$ cat config.mk
export PLATFORM = asap7
export DESIGN_NAME = uart_baud_gen_frac
export DESIGN_NICKNAME = d
export VERILOG_FILES = /design/src/rtl/uart_baud_gen_frac.sv
export SDC_FILE = /design/constraint.sdc
export NUM_CORES = 1
export LEC_CHECK = 0
export ABC_AREA = 0
export BUFFER_PORTS_ARGS = -buffer_cell BUFx2_ASAP7_75t_R
export CORE_MARGIN = 2.5
export CORE_UTILIZATION = 60
export CORNER = BC
export DETAILED_ROUTE_END_ITERATION = 16
export PLACE_DENSITY_LB_ADDON = 0.15
export SLEW_MARGIN = 10
export SYNTH_ARGS = -nofsm -noshare
export SYNTH_HDL_FRONTEND = slang
export SYNTH_SLANG_ARGS = --single-unit
$ cat constraint.sdc
# times in ps, capacitances in fF
create_clock -name clk -period 420 [get_ports clk]
set_input_delay 63 -clock clk [delete_from_list [all_inputs] [get_ports clk]]
set_output_delay 63 -clock clk [all_outputs]
set_load 1 [all_outputs]
$ cat src/rtl/uart_baud_gen_frac.sv
// Fractional-divisor baud generator: oversampled RX tick and 1x TX bit tick from one clock.
// Divisor is runtime-loadable; the RX phase can be restarted on a start-bit edge.

module uart_baud_gen_frac_chan #(
  parameter int DIV_INT_W  = 16,
  parameter int DIV_FRAC_W = 4
) (
  input  logic                  clk,
  input  logic                  rst,
  input  logic                  run,
  input  logic                  restart,
  input  logic [DIV_INT_W-1:0]  cur_int,
  input  logic [DIV_FRAC_W-1:0] cur_frac,
  output logic                  period_end
);

  localparam int CW = DIV_INT_W + 1;

  logic [CW-1:0]         cnt;
  logic [CW-1:0]         per;
  logic [DIV_FRAC_W-1:0] acc;
  logic                  extra;
  logic [DIV_FRAC_W:0]   sum;

  // Period length is cur_int plus the carry left by the previous period's phase step.
  assign per        = {1'b0, cur_int} + CW'(extra);
  assign sum        = {1'b0, acc} + {1'b0, cur_frac};
  assign period_end = run && !restart && (cnt + CW'(1) == per);

  always_ff @(posedge clk or posedge rst) begin
    if (rst) begin
      cnt   <= '0;
      acc   <= '0;
      extra <= 1'b0;
    end else if (!run || restart) begin
      cnt   <= '0;
      acc   <= '0;
      extra <= 1'b0;
    end else if (period_end) begin
      cnt   <= '0;
      acc   <= sum[DIV_FRAC_W-1:0];
      extra <= sum[DIV_FRAC_W];
    end else begin
      cnt   <= cnt + CW'(1);
    end
  end

endmodule

module uart_baud_gen_frac #(
  parameter int CLK_FREQ   = 50000000,
  parameter int DEF_BAUD   = 115200,
  parameter int OVERSAMPLE = 16,
  parameter int DIV_INT_W  = 16,
  parameter int DIV_FRAC_W = 4
) (
  input  logic                  clk,
  input  logic                  rst,
  input  logic                  en,
  input  logic [DIV_INT_W-1:0]  div_int,
  input  logic [DIV_FRAC_W-1:0] div_frac,
  input  logic                  div_load,
  input  logic                  rx_resync,
  output logic                  rx_tick,
  output logic                  tx_tick,
  output logic [DIV_INT_W-1:0]  cur_int,
  output logic [DIV_FRAC_W-1:0] cur_frac,
  output logic                  div_err
);

  localparam longint unsigned Q_RST =
    (longint'(CLK_FREQ) << DIV_FRAC_W) / (longint'(DEF_BAUD) * longint'(OVERSAMPLE));
  localparam logic [DIV_INT_W-1:0]  RST_INT  = DIV_INT_W'(Q_RST >> DIV_FRAC_W);
  localparam logic [DIV_FRAC_W-1:0] RST_FRAC = DIV_FRAC_W'(Q_RST);
  localparam int SUB_W = $clog2(OVERSAMPLE);

  // div_load and rx_resync are single-cycle strobes sampled on the clock edge; there is
  // no back-pressure. All outputs are single-cycle registered pulses except cur_int/cur_frac.
  logic             load_ok;
  logic             rx_restart;
  logic             rx_end;
  logic             tx_end;
  logic [SUB_W-1:0] sub;

  assign load_ok    = div_load && (div_int >= DIV_INT_W'(2));
  assign rx_restart = load_ok || rx_resync;

  uart_baud_gen_frac_chan #(
    .DIV_INT_W (DIV_INT_W),
    .DIV_FRAC_W(DIV_FRAC_W)
  ) u_rx_chan (
    .clk       (clk),
    .rst       (rst),
    .run       (en),
    .restart   (rx_restart),
    .cur_int   (cur_int),
    .cur_frac  (cur_frac),
    .period_end(rx_end)
  );

  uart_baud_gen_frac_chan #(
    .DIV_INT_W (DIV_INT_W),
    .DIV_FRAC_W(DIV_FRAC_W)
  ) u_tx_chan (
    .clk       (clk),
    .rst       (rst),
    .run       (en),
    .restart   (load_ok),
    .cur_int   (cur_int),
    .cur_frac  (cur_frac),
    .period_end(tx_end)
  );

  always_ff @(posedge clk or posedge rst) begin
    if (rst) begin
      cur_int  <= RST_INT;
      cur_frac <= RST_FRAC;
      div_err  <= 1'b0;
      rx_tick  <= 1'b0;
    end else begin
      if (load_ok) begin
        cur_int  <= div_int;
        cur_frac <= div_frac;
      end
      div_err <= div_load && !load_ok;
      rx_tick <= rx_end;
    end
  end

  // A bit lasts OVERSAMPLE TX periods; the tick marks the period that wraps the sub-counter.
  always_ff @(posedge clk or posedge rst) begin
    if (rst) begin
      sub     <= '0;
      tx_tick <= 1'b0;
    end else if (!en || load_ok) begin
      sub     <= '0;
      tx_tick <= 1'b0;
    end else if (tx_end) begin
      sub     <= sub + SUB_W'(1);
      tx_tick <= (sub == SUB_W'(OVERSAMPLE - 1));
    end else begin
      tx_tick <= 1'b0;
    end
  end

endmodule

======== Word level (Yosys, flattened, before mapping) ========
Cells that the tools add are included.
cells by class
  eq/ne operators ......................... 3
  add/sub/neg operators ................... 7
  reduce and logical (&&, ||, !) cells .... 14
  $lt $le $gt $ge ......................... 1
  multiplexer cells ....................... 16
operator list
  operator                                                            number
  two-way mux 17 bit                                                  4
  adder 16 x 1 -> 17 bit                                              2
  adder 17 x 1 -> 17 bit, second input constant                       2
  == test 17 bit                                                      2
  two-way mux 4 bit                                                   6
  greater-or-equal comparator 16 x 2 -> 1 bit, second input constant  1
  adder 4 x 4 -> 5 bit                                                2
  logical AND 1 bit                                                   6
  two-way mux 1 bit                                                   6
  adder 4 x 1 -> 4 bit, second input constant                         1
  == test 4 bit, second input constant                                1
  nonzero test 2 bit                                                  2
  logical NOT 1 bit                                                   3
  logical OR 1 bit                                                    3
word-level totals
  bits of input ports ..................... 25
  bits in registers ....................... 71
  logic and storage cells ................. 53

======== Logic depth before layout (Yosys ltp) ========
Gate-level depths: netlist (run 1).
  depth after elaboration ................. 8
  mapped depth ............................ 12

======== Hierarchy ========
Synthesis (run 1) repeated with hierarchy kept, for this count alone.
unflattened totals
  cell total of the unflattened synthesis .. 635
  area total of the unflattened synthesis .. 89.842 µm²
by module, submodules not included
  module                                instances  area each (µm²)  cells each  sequential area each (µm²)
  uart_baud_gen_frac_chan at u_tx_chan  1          33.067           240         8.340
  uart_baud_gen_frac_chan at u_rx_chan  1          30.326           213         8.340
  uart_baud_gen_frac                    1          26.448           182         10.235

======== Least setup slack after synthesis (run 1) ========
OpenSTA, ideal clock, no wires.
  kind .................................... register -> register
  from .................................... register u_rx_chan.cnt[2]
  to ...................................... register u_rx_chan.cnt[1]
  required time ........................... 415.0 ps
  buffers on the path ..................... 3
  data arrival time ....................... 306.4 ps
  path slack .............................. 108.6 ps
  stages on the path, launching flop included .. 12
  cell sequence ........................... DFFASRHQNx1 -> OR5x1 -> BUFx3 -> OR3x1 -> BUFx3 -> OR3x1 -> XOR2x2 -> XOR2x2 -> AND4x2 -> AOI21x1 -> BUFx6f -> AND2x2
on the way
  cells in the longest elaborated chain, start to end .. 5
RTL lines
  what                      RTL line  text
  start: declaration        19        logic [CW-1:0] cnt;
  start signal: assignment  44        cnt <= cnt + CW'(1);
  adder 17 x 1 -> 17 bit    28        assign period_end = run && !restart && (cnt + CW'(1) == per);
  == test 17 bit            28
  logical AND 1 bit         28
  two-way mux 17 bit        39        end else if (period_end) begin
  two-way mux 17 bit        35        end else if (!run || restart) begin
Every way passes these cells.
A chain may end at the register's enable or synchronous reset.

======== Worst setup path in the final report (run 1) ========
  from .................................... register cur_int[1]
  to ...................................... register u_tx_chan.acc[1]
on the way
  cells in the longest elaborated chain, start to end .. 4
RTL lines
  what                          RTL line  text
  start: declaration            66        output logic [DIV_INT_W-1:0] cur_int,
  start signal: assignment      122       cur_int <= div_int;
  adder 16 x 1 -> 17 bit        26        assign per = {1'b0, cur_int} + CW'(extra);
  == test 17 bit                28
  logical AND 1 bit             28
  nonzero test 2 bit (no line)  --
  end signal: assignment        41        acc <= sum[DIV_FRAC_W-1:0];
  end: declaration              21        logic [DIV_FRAC_W-1:0] acc;
Every way passes these cells.

==> metrics.txt, run 1 <==
status finished clean; Worst EP required 453 ps; ANT cells 0; M4 Wirelength 178 um; max_cap viols 0; Pwr Density 5790 nW/um^2; hold path depth 2; Top Metal Used M5; vias per cell 7.14; Worst-path clk slew 18 ps; P_int approximately 0.00032 W; worst rel slew slack around 63%; cts bufs inserted 9; DRC 0; largest net degree at the start of global routing 41; crit path kind register to register; setup ws final 58.9 ps; CP Capture Type register; GRT Util Overall around 6.7%; overall die area ~260 sq um; worst reg2reg path depth 8; fmax between 2000 and 3000 MHz; Final GP Congestion 0.558; hpwl dp 1150 um; Synth warnings 1; clock latency on the worst-skew pair 47 ps; final hold vios 0; final net count 650; cts repair resizes 0; critical path arrival 394 ps; hold worst-path end cur_int[0]; DR vias 5,021; total global routing overflow 0; VDD IR max 3.15 mV; Switching Fraction about a third; Post-Syn Instances a little over 500; drt total wl 1450 um; leakage power 42.4 nW; Netlist cell types 39; postcts setup bufs 0; CTS HTree Levels 3; fin crit share 86.0%; Die H 16.1 um; IO Port Bufs 47; share of cells above drive strength 1 37.6%; Critical R2R Launch cur_int[1]; core footprint 119 sq um; Post-synth top cells DFFASRHQNx1 (71), INVx1 (54), XNOR2x2 (39); first-pass GRT wire length 2310 um; final-report setup violation count 0; Area Growth Syn to Fin 11.9%; hold_sp div_int[0]; wl on M2 553 um; most frequent cell after synthesis DFFASRHQNx1; Period minus WS final 361 ps; top post-synthesis cells by area DFFASRHQNx1 (37%), XNOR2x2 (8.5%), XOR2x2 (5.9%); dpl ws 66.8 ps; area leader, netlist DFFASRHQNx1; Hold Path Class input port to register; DR iter-0 viols 111; first-pass detailed-route iteration total 4; io pins 48; Clock Skews 2.94 ps; antenna-violating nets left 0; WL per Instance 2.06 um; die width 16.1 um; Startpoint Class register; DR WL M3 a little under 700 um; Top FF cell, synth DFFASRHQNx1; sequential cell area fraction in the yosys report 36.6%; TritonCTS clock tree done; clk root buf BUFx4; clock sinks 71; vias in the first global route about 4.6k; Seq pwr share a little under two fifths; switching pwr 0.000161 W; #FFs+latches synth 71; Pins Over Slew Limit 0; initial cell density of the core 61.8%; CP max FO 23; launch point of the worst path cur_int[1]; r2r endpoint u_tx_chan.acc[1]; Clk pwr share 38.5%; unrepaired setup endpoints after global routing no; Gate power share 23.3%; worst slew pin tran 117 ps; Synth async-reset ratio 100%; setup TNS 0 ps; post-synth top area share 36.6%; Post-Syn Area per Cell 0.144 sq um; mapped cell area approximately 73 sq um; setup slack, reg-to-reg 59 ps; hold buffer count at cts 0; CTS max path bufs 2; Rows 40
==> power by group through the flow <==
stage	combinational (W)	clock (W)	sequential, W
2_1_floorplan	0.0000967	0	0.000180
3_3_place_gp	0.000110	0	0.000186
3_5_place_dp	0.000111	0	0.000186
4_1_cts	0.000111	0.000185	0.000182
5_1_grt	0.000117	0.000193	0.000182
6_report	0.000111	0.000183	0.000182
==> layout by cell type, fill, tap and decap left out, types with 8 or more instances in the layout <==
cell type and n:
DFFASRHQNx1 71, TIEHIx1 71, INVx1 53, BUFx2 48, XNOR2x2 39, AND2x2 36
OR4x1 29, OA21x2 27, XOR2x2 27, AO21x1 26, OR3x1 26, OR2x2 22
AND3x1 16, OAI21x1 15, NAND2x1 13, NOR2x1 12, AND4x1 10, BUFx4 9
OR5x1 8, AO22x1 8
==> registers in the layout (all words and copies together) (netlist names) <==
| signal | cells |
|---|---|
| u_rx_chan.acc | 4 |
| div_err | 1 |
| u_tx_chan.cnt | 17 |
| u_rx_chan.cnt | 17 |
| u_rx_chan.extra | 1 |
| u_tx_chan.extra | 1 |
| u_tx_chan.acc | 4 |
| cur_int | 16 |
| sub | 4 |
| tx_tick | 1 |
| cur_frac | 4 |
| rx_tick | 1 |
==> worst max-delay path: stages (launching register included) <==
cell,delay (ps)
DFFASRHQNx1,66
OR4x1,61
OR4x1,45
OR3x1,28
AO21x1,17
AND4x1,31
NAND2x1,20
OA31x2,44
AO22x2,27
==> cells by family (layout without fill, tap and decap cells) <==
group           Yosys count  in the layout  synth area share [%]
fa+ha+maj                 6              6                  1.67
buf+inv                  78            121                  6.31
compound gates           95             95                  15.0
flops                    71             71                  36.6
simple gates            190            190                  25.2
other cells               1             71                0.0595
xor+xnor                 69             69                  15.1
==> layer usage <==
metal  track usage [%]  vias up
M5                1.22        0
M7                   0        -
M3                13.0      322
M6                   0        0
M4                2.74       23
M2                15.8     2803
M1                   -     1873
==> final cells by class <==
cell class / count / area, sq um
Timing Repair Buffer: 52 / 3.86
Sequential cell: 71 / 26.9
Inverter: 54 / 2.38
Fill cell: 629 / 36.8
Multi-Input combinational cell: 360 / 41.9
Clock buffer: 13 / 1.57
Tap cell: 80 / 2.33
Clock inverter: 2 / 0.160
Tie cell: 71 / 3.11
==> through the flow <==
| stage | instance area (sq um) | power, W | hold WS, ps | utilization, % | cells |
|---|---|---|---|---|---|
| CTS | 82.2 | 0.000477 | 28.5 | 69.1 | 703 |
| floorplan | 76.5 | 0.000277 | 44.6 | - | 580 |
| global route | 82.2 | 0.000492 | 26.4 | 69.1 | 703 |
| detailed placement | 80.5 | 0.000297 | 47.4 | 67.6 | 688 |
| finish | 82.2 | 0.000476 | 28.8 | 69.1 | 703 |
| global placement | 80.5 | 0.000295 | 46.5 | 67.6 | 688 |
==> worst max-delay path by stage <==
stage                                   to  slack [ps]  cells past startpoint
final                     u_tx_chan.acc[1]          59                      8
after global routing      u_tx_chan.acc[3]          51                      8
after CTS                 u_tx_chan.acc[3]          65                      8
after detailed placement  u_tx_chan.acc[3]          67                      8
after global placement    u_tx_chan.acc[2]          72                      8
after floorplan           u_rx_chan.cnt[1]         109                     11
Note: power is estimated with default switching activity, not from simulation.
==> run 2, diff against run 1 <==
--- a/config.mk
+++ b/config.mk
@@ -7,7 +7,7 @@
 export LEC_CHECK = 0
 export ABC_AREA = 0
 export BUFFER_PORTS_ARGS = -buffer_cell BUFx2_ASAP7_75t_R
-export CORE_MARGIN = 2.5
+export CORE_MARGIN = 1.2
 export CORE_UTILIZATION = 60
 export CORNER = BC
 export DETAILED_ROUTE_END_ITERATION = 16
==> run 2 against run 1 <==
Maximum frequency is 0.46% higher. Global-route usage is 2.9 points higher. Worst setup slack improved by 1.6 ps. Critical path depth unchanged. Power up 3.7%. Worst hold slack gained 0.21 ps. Clock power rose by 9.8%. First-iteration DRC count grew 9.0%. Combinational power about the same. Non-clock buffer count unchanged. Critical path type unchanged. Largest power group unchanged.
==> metrics.txt, run 2 (synthesis results as in run 1) <==
final hold vios 0 (unchanged); largest net degree at the start of global routing 50 (+22%); worst path cell trace OR4x1 > OR4x1 > OR3x1 > AO21x1 > AND4x1 > NAND2x1 > OA31x2 > AO22x1; postcts setup bufs 0 (unchanged); Rows 40 (unchanged); Area Growth Syn to Fin 12.2%; crit path kind register to register; Clock Skews 3.65 ps (+0.718 ps); TritonCTS clock tree done; WL per Instance 2.01 um (-2.3%); io pins 48 (unchanged); DR iter-0 viols 121 (+9.0%); setup TNS 0 ps (unchanged); Regs by FF count u_rx_chan.cnt x17, u_tx_chan.cnt x17, cur_int x16; Period minus WS final 359 ps (-1.64 ps); IO Port Bufs 47 (unchanged); hpwl dp 1090 um (-4.6%); Buf+Inv Stages, Crit Path 0 (unchanged); total global routing overflow 0 (unchanged); most frequent cells in the layout DFFASRHQNx1 (71), TIEHIx1 (71), INVx1 (53); Hold Path Class input port to register; VDD IR max 3.21 mV (+2.0%); CTS max path bufs 2 (unchanged); share of cells above drive strength 1 37.7% (+0.10 points); CP most frequent cell OR4x1; Worst EP required 453 ps (about the same); cts repair resizes 0 (unchanged); Worst path max stage delay 65 ps (about the same); core footprint 119 sq um (unchanged); critical path arrival 393 ps (about the same); total power 0.000494 W (+3.7%); CP Capture Type register; DR vias 5,098 (+1.5%); DRC 0 (unchanged); overall die area 181 sq um (-30%); die width 13.5 um (-16%); Startpoint Class register; Hold Worst Slack 29.0 ps (+0.212 ps); clock latency on the worst-skew pair 47 ps (about the same); register area 26.9 sq um (unchanged); cts bufs inserted 9 (unchanged); GRT Util Overall 9.66% (+2.9 points); vias per cell 7.24 (+1.4%); Final GP Congestion 0.575 (+3.1%); Slowest cell on crit path DFFASRHQNx1; worst rel slew slack 47.2% (-16 points); drt total wl 1420 um (-2.2%); CTS HTree Levels 3 (unchanged); initial cell density of the core 61.8% (unchanged); leakage power 42.6 nW (+0.53%); status finished clean; max_cap viols 0 (unchanged); worst slew pin tran 169 ps (+51.4 ps); unrepaired setup endpoints after global routing no; clock sinks 71 (unchanged); Worst path top cell family by delay simple AND/OR/NAND/NOR gates; Multi-input gate area 41.9 sq um (unchanged); Die H 13.5 um (-16%); Pwr Density 5990 nW/um^2 (+3.4%); ANT cells 0 (unchanged); Worst-path clk slew 17 ps (about the same); final-report setup violation count 0 (unchanged); FILL cells 604 (-4.0%); clk root buf BUFx4; first-pass GRT wire length 2270 um (-1.8%); final net count 650 (unchanged); vias in the first global route 4,604 (+0.92%); hold buffer count at cts 0 (unchanged); CP max FO 23 (unchanged); fmax 2780 MHz (+0.46%); Pins Over Slew Limit 0 (unchanged); first-pass detailed-route iteration total 3 (-1); antenna-violating nets left 0 (unchanged); fin crit share 85.6% (-0.39 points)
run 2: cell types whose count changed in the layout (fill, tap and decap cells not counted), sizes merged:
cell,before,now
BUF,65,67
INV,56,55
run 2: path summary, 6_finish.rpt:
check                            startpoint              end  slack, ps  cells past startpoint
worst max-delay path             cur_int[1]  u_tx_chan.extra         61                      8
worst min-delay path            div_int[11]      cur_int[11]         29                      2
worst max register to register   cur_int[1]  u_tx_chan.extra         61                      8
worst min register to register       sub[3]          tx_tick         47                      2
max in group asynchronous               rst      cur_int[15]        281                      3
min in group asynchronous               rst      cur_frac[2]         53                      2
run 2: final cells by class:
class / count / area share (%)
Multi-Input combinational cell: 360 / 50.8
Clock buffer: 15 / 2.28
Tap cell: 80 / 2.83
Tie cell: 71 / 3.77
Inverter: 54 / 2.88
Clock inverter: 1 / 0.106
Timing Repair Buffer: 52 / 4.69
Sequential cell: 71 / 32.6
run 2: worst reg2reg max path, stage delays in order, from the launching register on:
cell         delay, ps
DFFASRHQNx1         65
OR4x1               62
OR4x1               47
OR3x1               28
AO21x1              18
AND4x1              31
NAND2x1             21
OA31x2              44
AO22x1              29
run 2: where the power goes:
group          switching [W]  internal, W
Sequential         0.0000142     0.000167
Combinational      0.0000569    0.0000539
Clock              0.0000898     0.000112
Total               0.000161     0.000333
run 2: through the flow:
stage | worst slack, ps | instances | area (sq um) | utilization (%)
2_1_floorplan | 109 | 580 | 76.5 | -
3_3_place_gp | 71.4 | 688 | 80.5 | 67.6
3_5_place_dp | 63.8 | 688 | 80.5 | 67.6
4_1_cts | 62.9 | 704 | 82.4 | 69.3
5_1_grt | 50.1 | 704 | 82.4 | 69.3
6_report | 60.6 | 704 | 82.4 | 69.3
run 2: layer usage:
layer  vias to the layer above  GRT usage (%)  wire length [um]
M1                        1874              -                 -
M2                        2852           23.0               508
M7                           -              0                 0
M3                         350           19.3               716
M5                           0           2.25                25
M6                           0              0                 0
M4                          22           2.71               167
==> run 3, diff against run 2 <==
--- a/config.mk
+++ b/config.mk
@@ -8,7 +8,7 @@
 export ABC_AREA = 0
 export BUFFER_PORTS_ARGS = -buffer_cell BUFx2_ASAP7_75t_R
 export CORE_MARGIN = 1.2
-export CORE_UTILIZATION = 60
+export CORE_UTILIZATION = 55
 export CORNER = BC
 export DETAILED_ROUTE_END_ITERATION = 16
 export PLACE_DENSITY_LB_ADDON = 0.15
==> constraint.sdc (replaced) <==
# times in ps, capacitances in fF
create_clock -name clk -period 320 [get_ports clk]
set_input_delay 48 -clock clk [delete_from_list [all_inputs] [get_ports clk]]
set_output_delay 48 -clock clk [all_outputs]
set_load 1 [all_outputs]
==> run 3 against run 2 <==
Via count grew 3.1%. Critical endpoint is now u_tx_chan.acc[3]. Clock power up 13%. Maximum frequency up 15%. Sequential power increased by 27%. Power increased by 27%. Largest cell class unchanged. First-iteration DRC count down 9.9%.
==> metrics.txt, run 3 (synthesis results as in run 1) <==
dpl ws -1.32 ps (-65.2 ps); total global routing overflow 0 (unchanged); Critical R2R Launch cur_int[0]; setup slack, reg-to-reg 8 ps (-53 ps); vias per cell 7.08 (-2.2%); core footprint 130 sq um (+9.6%); worst path cell trace OR4x1 > OR4x1 > BUFx3 > INVx1 > OR2x2 > XOR2x2 > AND5x1 > AND4x1 > AO22x1; die width 14.0 um (+3.7%); CP most frequent cell OR4x1; Final GP Congestion 0.563 (-2.1%); Worst-path clk slew 19 ps (+2 ps); initial cell density of the core 56.3% (-5.4 points); GRT Util Overall 9.54% (-0.12 points); register area 26.9 sq um (unchanged); Multi-input gate area 42.1 sq um (+0.56%); status finished clean; final hold vios 0 (unchanged); Clock Skews 4.30 ps (+0.645 ps); Startpoint Class register; Pins Over Slew Limit 0 (unchanged); Period minus WS final 312 ps (-47.0 ps); DRC 0 (unchanged); Slowest cell on crit path DFFASRHQNx1; Regs by FF count u_rx_chan.cnt x17, u_tx_chan.cnt x17, cur_int x16; first-pass detailed-route iteration total 4 (+1); wl on M2 558 um (+9.8%); Pwr Density 7310 nW/um^2 (+22%); crit path to u_tx_chan.acc[3]; largest net degree at the start of global routing 38 (-24%); fin crit share 97.6% (+12 points); Hold Path Class input port to register; Rows 42 (+5.0%); GR Util M3 19.4% (about the same); fmax 3200 MHz (+15%); most frequent cells in the layout DFFASRHQNx1 (71), TIEHIx1 (71), INVx1 (53); CP max FO 9 (-61%); critical path arrival 348 ps (-45 ps); launch point of the worst path cur_int[0]; worst reg2reg path depth 9 (+1); GR Layer Usage M2 22.0% (-0.97 points); hold path depth 2 (unchanged); unrepaired setup endpoints after global routing no; drt total wl 1480 um (+4.4%); CP Capture Type register; max_cap viols 0 (unchanged); first-pass GRT wire length 2360 um (+4.1%); ANT cells 0 (unchanged); CTS max path bufs 2 (unchanged); DR iter-0 viols 109 (-9.9%); FILL cells 720 (+19%); Worst path max stage delay 51 ps (-14 ps); M4 Wirelength 152 um (-9.0%); leakage power 45.9 nW (+7.7%); clk root buf BUFx4; hold buffer count at cts 0 (unchanged); Hold Worst Slack 12.5 ps (-16.4 ps); Crit path depth 9 (+1); hpwl dp 1140 um (+4.3%); antenna-violating nets left 0 (unchanged); worst slew pin tran 142 ps (-26.7 ps); final-report setup violation count 0 (unchanged); TritonCTS clock tree done; DR vias 5,257 (+3.1%); vias in the first global route 4,888 (+6.2%); DP Cell Count 723 (+5.1%); Most Crowded Layer GR M2; crit path kind register to register; VDD IR max 2.65 mV (-17%); worst rel slew slack 55.6% (+8.4 points); final net count 684 (+5.2%); setup ws final 7.59 ps (-53.0 ps); share of cells above drive strength 1 41.0% (+3.4 points); clock latency on the worst-skew pair 50 ps (+3 ps); WL per Instance 1.99 um (-0.90%); clock sinks 71 (unchanged); DR WL M3 744 um (+3.9%); Worst EP required 355 ps (-98 ps); io pins 48 (unchanged); r2r endpoint u_tx_chan.acc[3]; Worst path top cell family by delay simple AND/OR/NAND/NOR gates; Area Growth Syn to Fin 16.4%; grt M4 use 3.19% (+0.48 points); final std cells w/o fill 742 (+5.4%); overall die area 195 sq um (+7.4%); cts bufs inserted 9 (unchanged); Die H 14.0 um (+3.7%); CTS HTree Levels 3 (unchanged); IO Port Bufs 47 (unchanged); Buf+Inv Stages, Crit Path 2 (+2)
run 3: cell types whose count changed in the layout (fill, tap and decap cells not counted), sizes merged:
cell  previous run  this run
INV             55        58
OA31             4         5
BUF             67        97
run 3: layer usage:
| metal | up-vias | part of all wire (%) |
|---|---|---|
| M1 | 1944 | - |
| M2 | 2974 | 38 |
| M3 | 304 | 50 |
| M4 | 35 | 10 |
| M5 | 0 | 1.7 |
| M6 | 0 | 0 |
| M7 | - | 0 |
run 3: power breakdown:
| part | total (W) | internal [W] | switching [W] |
|---|---|---|---|
| clock network | 0.000227 | 0.0000974 | 0.000129 |
| logic | 0.000168 | 0.0000818 | 0.0000865 |
| registers | 0.000230 | 0.000219 | 0.0000106 |
run 3: worst min path at each step:
stage,start,end
floorplan,sub[3],tx_tick
global placement,sub[3],tx_tick
detailed placement,sub[3],tx_tick
CTS,div_frac[1],cur_frac[1]
global route,div_int[12],cur_int[12]
finish,div_frac[0],cur_frac[0]
run 3: cell type report:
cell class | instances | area share (%)
clock inverters | 4 | 0.426
flip-flops and latches | 71 | 31.5
tie cells | 71 | 3.63
repair buffers | 85 | 8.10
multi-input cells | 361 | 49.3
clock buffers | 12 | 1.45
well taps | 84 | 2.87
inverters | 54 | 2.78
run 3: repair_timing:
item / 4_1_cts / 5_1_grt
setup endpoints to repair: 10 / 21
setup buffers: 2 / 0
pin swaps: 1 / 1
resized for setup: 0 / 1
cloned: 0 / 1
run 3: worst reg2reg max path, delay by kind of cell (launching register included):
family | cells | stage delay, ps
and+or+nand+nor | 5 | 182
DFF | 1 | 51
xor gates and xnor gates | 1 | 24
buffers and inverters | 2 | 23
AOI/OAI and AO/OA | 1 | 19
run 3: stage by stage:
| stage | power [W] | utilization (%) | cell area [sq um] | setup TNS [ps] |
|---|---|---|---|---|
| detailed placement | 0.000401 | 63.9 | 83.4 | -3.95 |
| CTS | 0.000626 | 65.4 | 85.2 | 0 |
| global placement | 0.000400 | 63.9 | 83.4 | 0 |
| global route | 0.000646 | 65.5 | 85.5 | 0 |
| finish | 0.000625 | 65.5 | 85.5 | 0 |
| floorplan | 0.000364 | - | 76.5 | 0 |
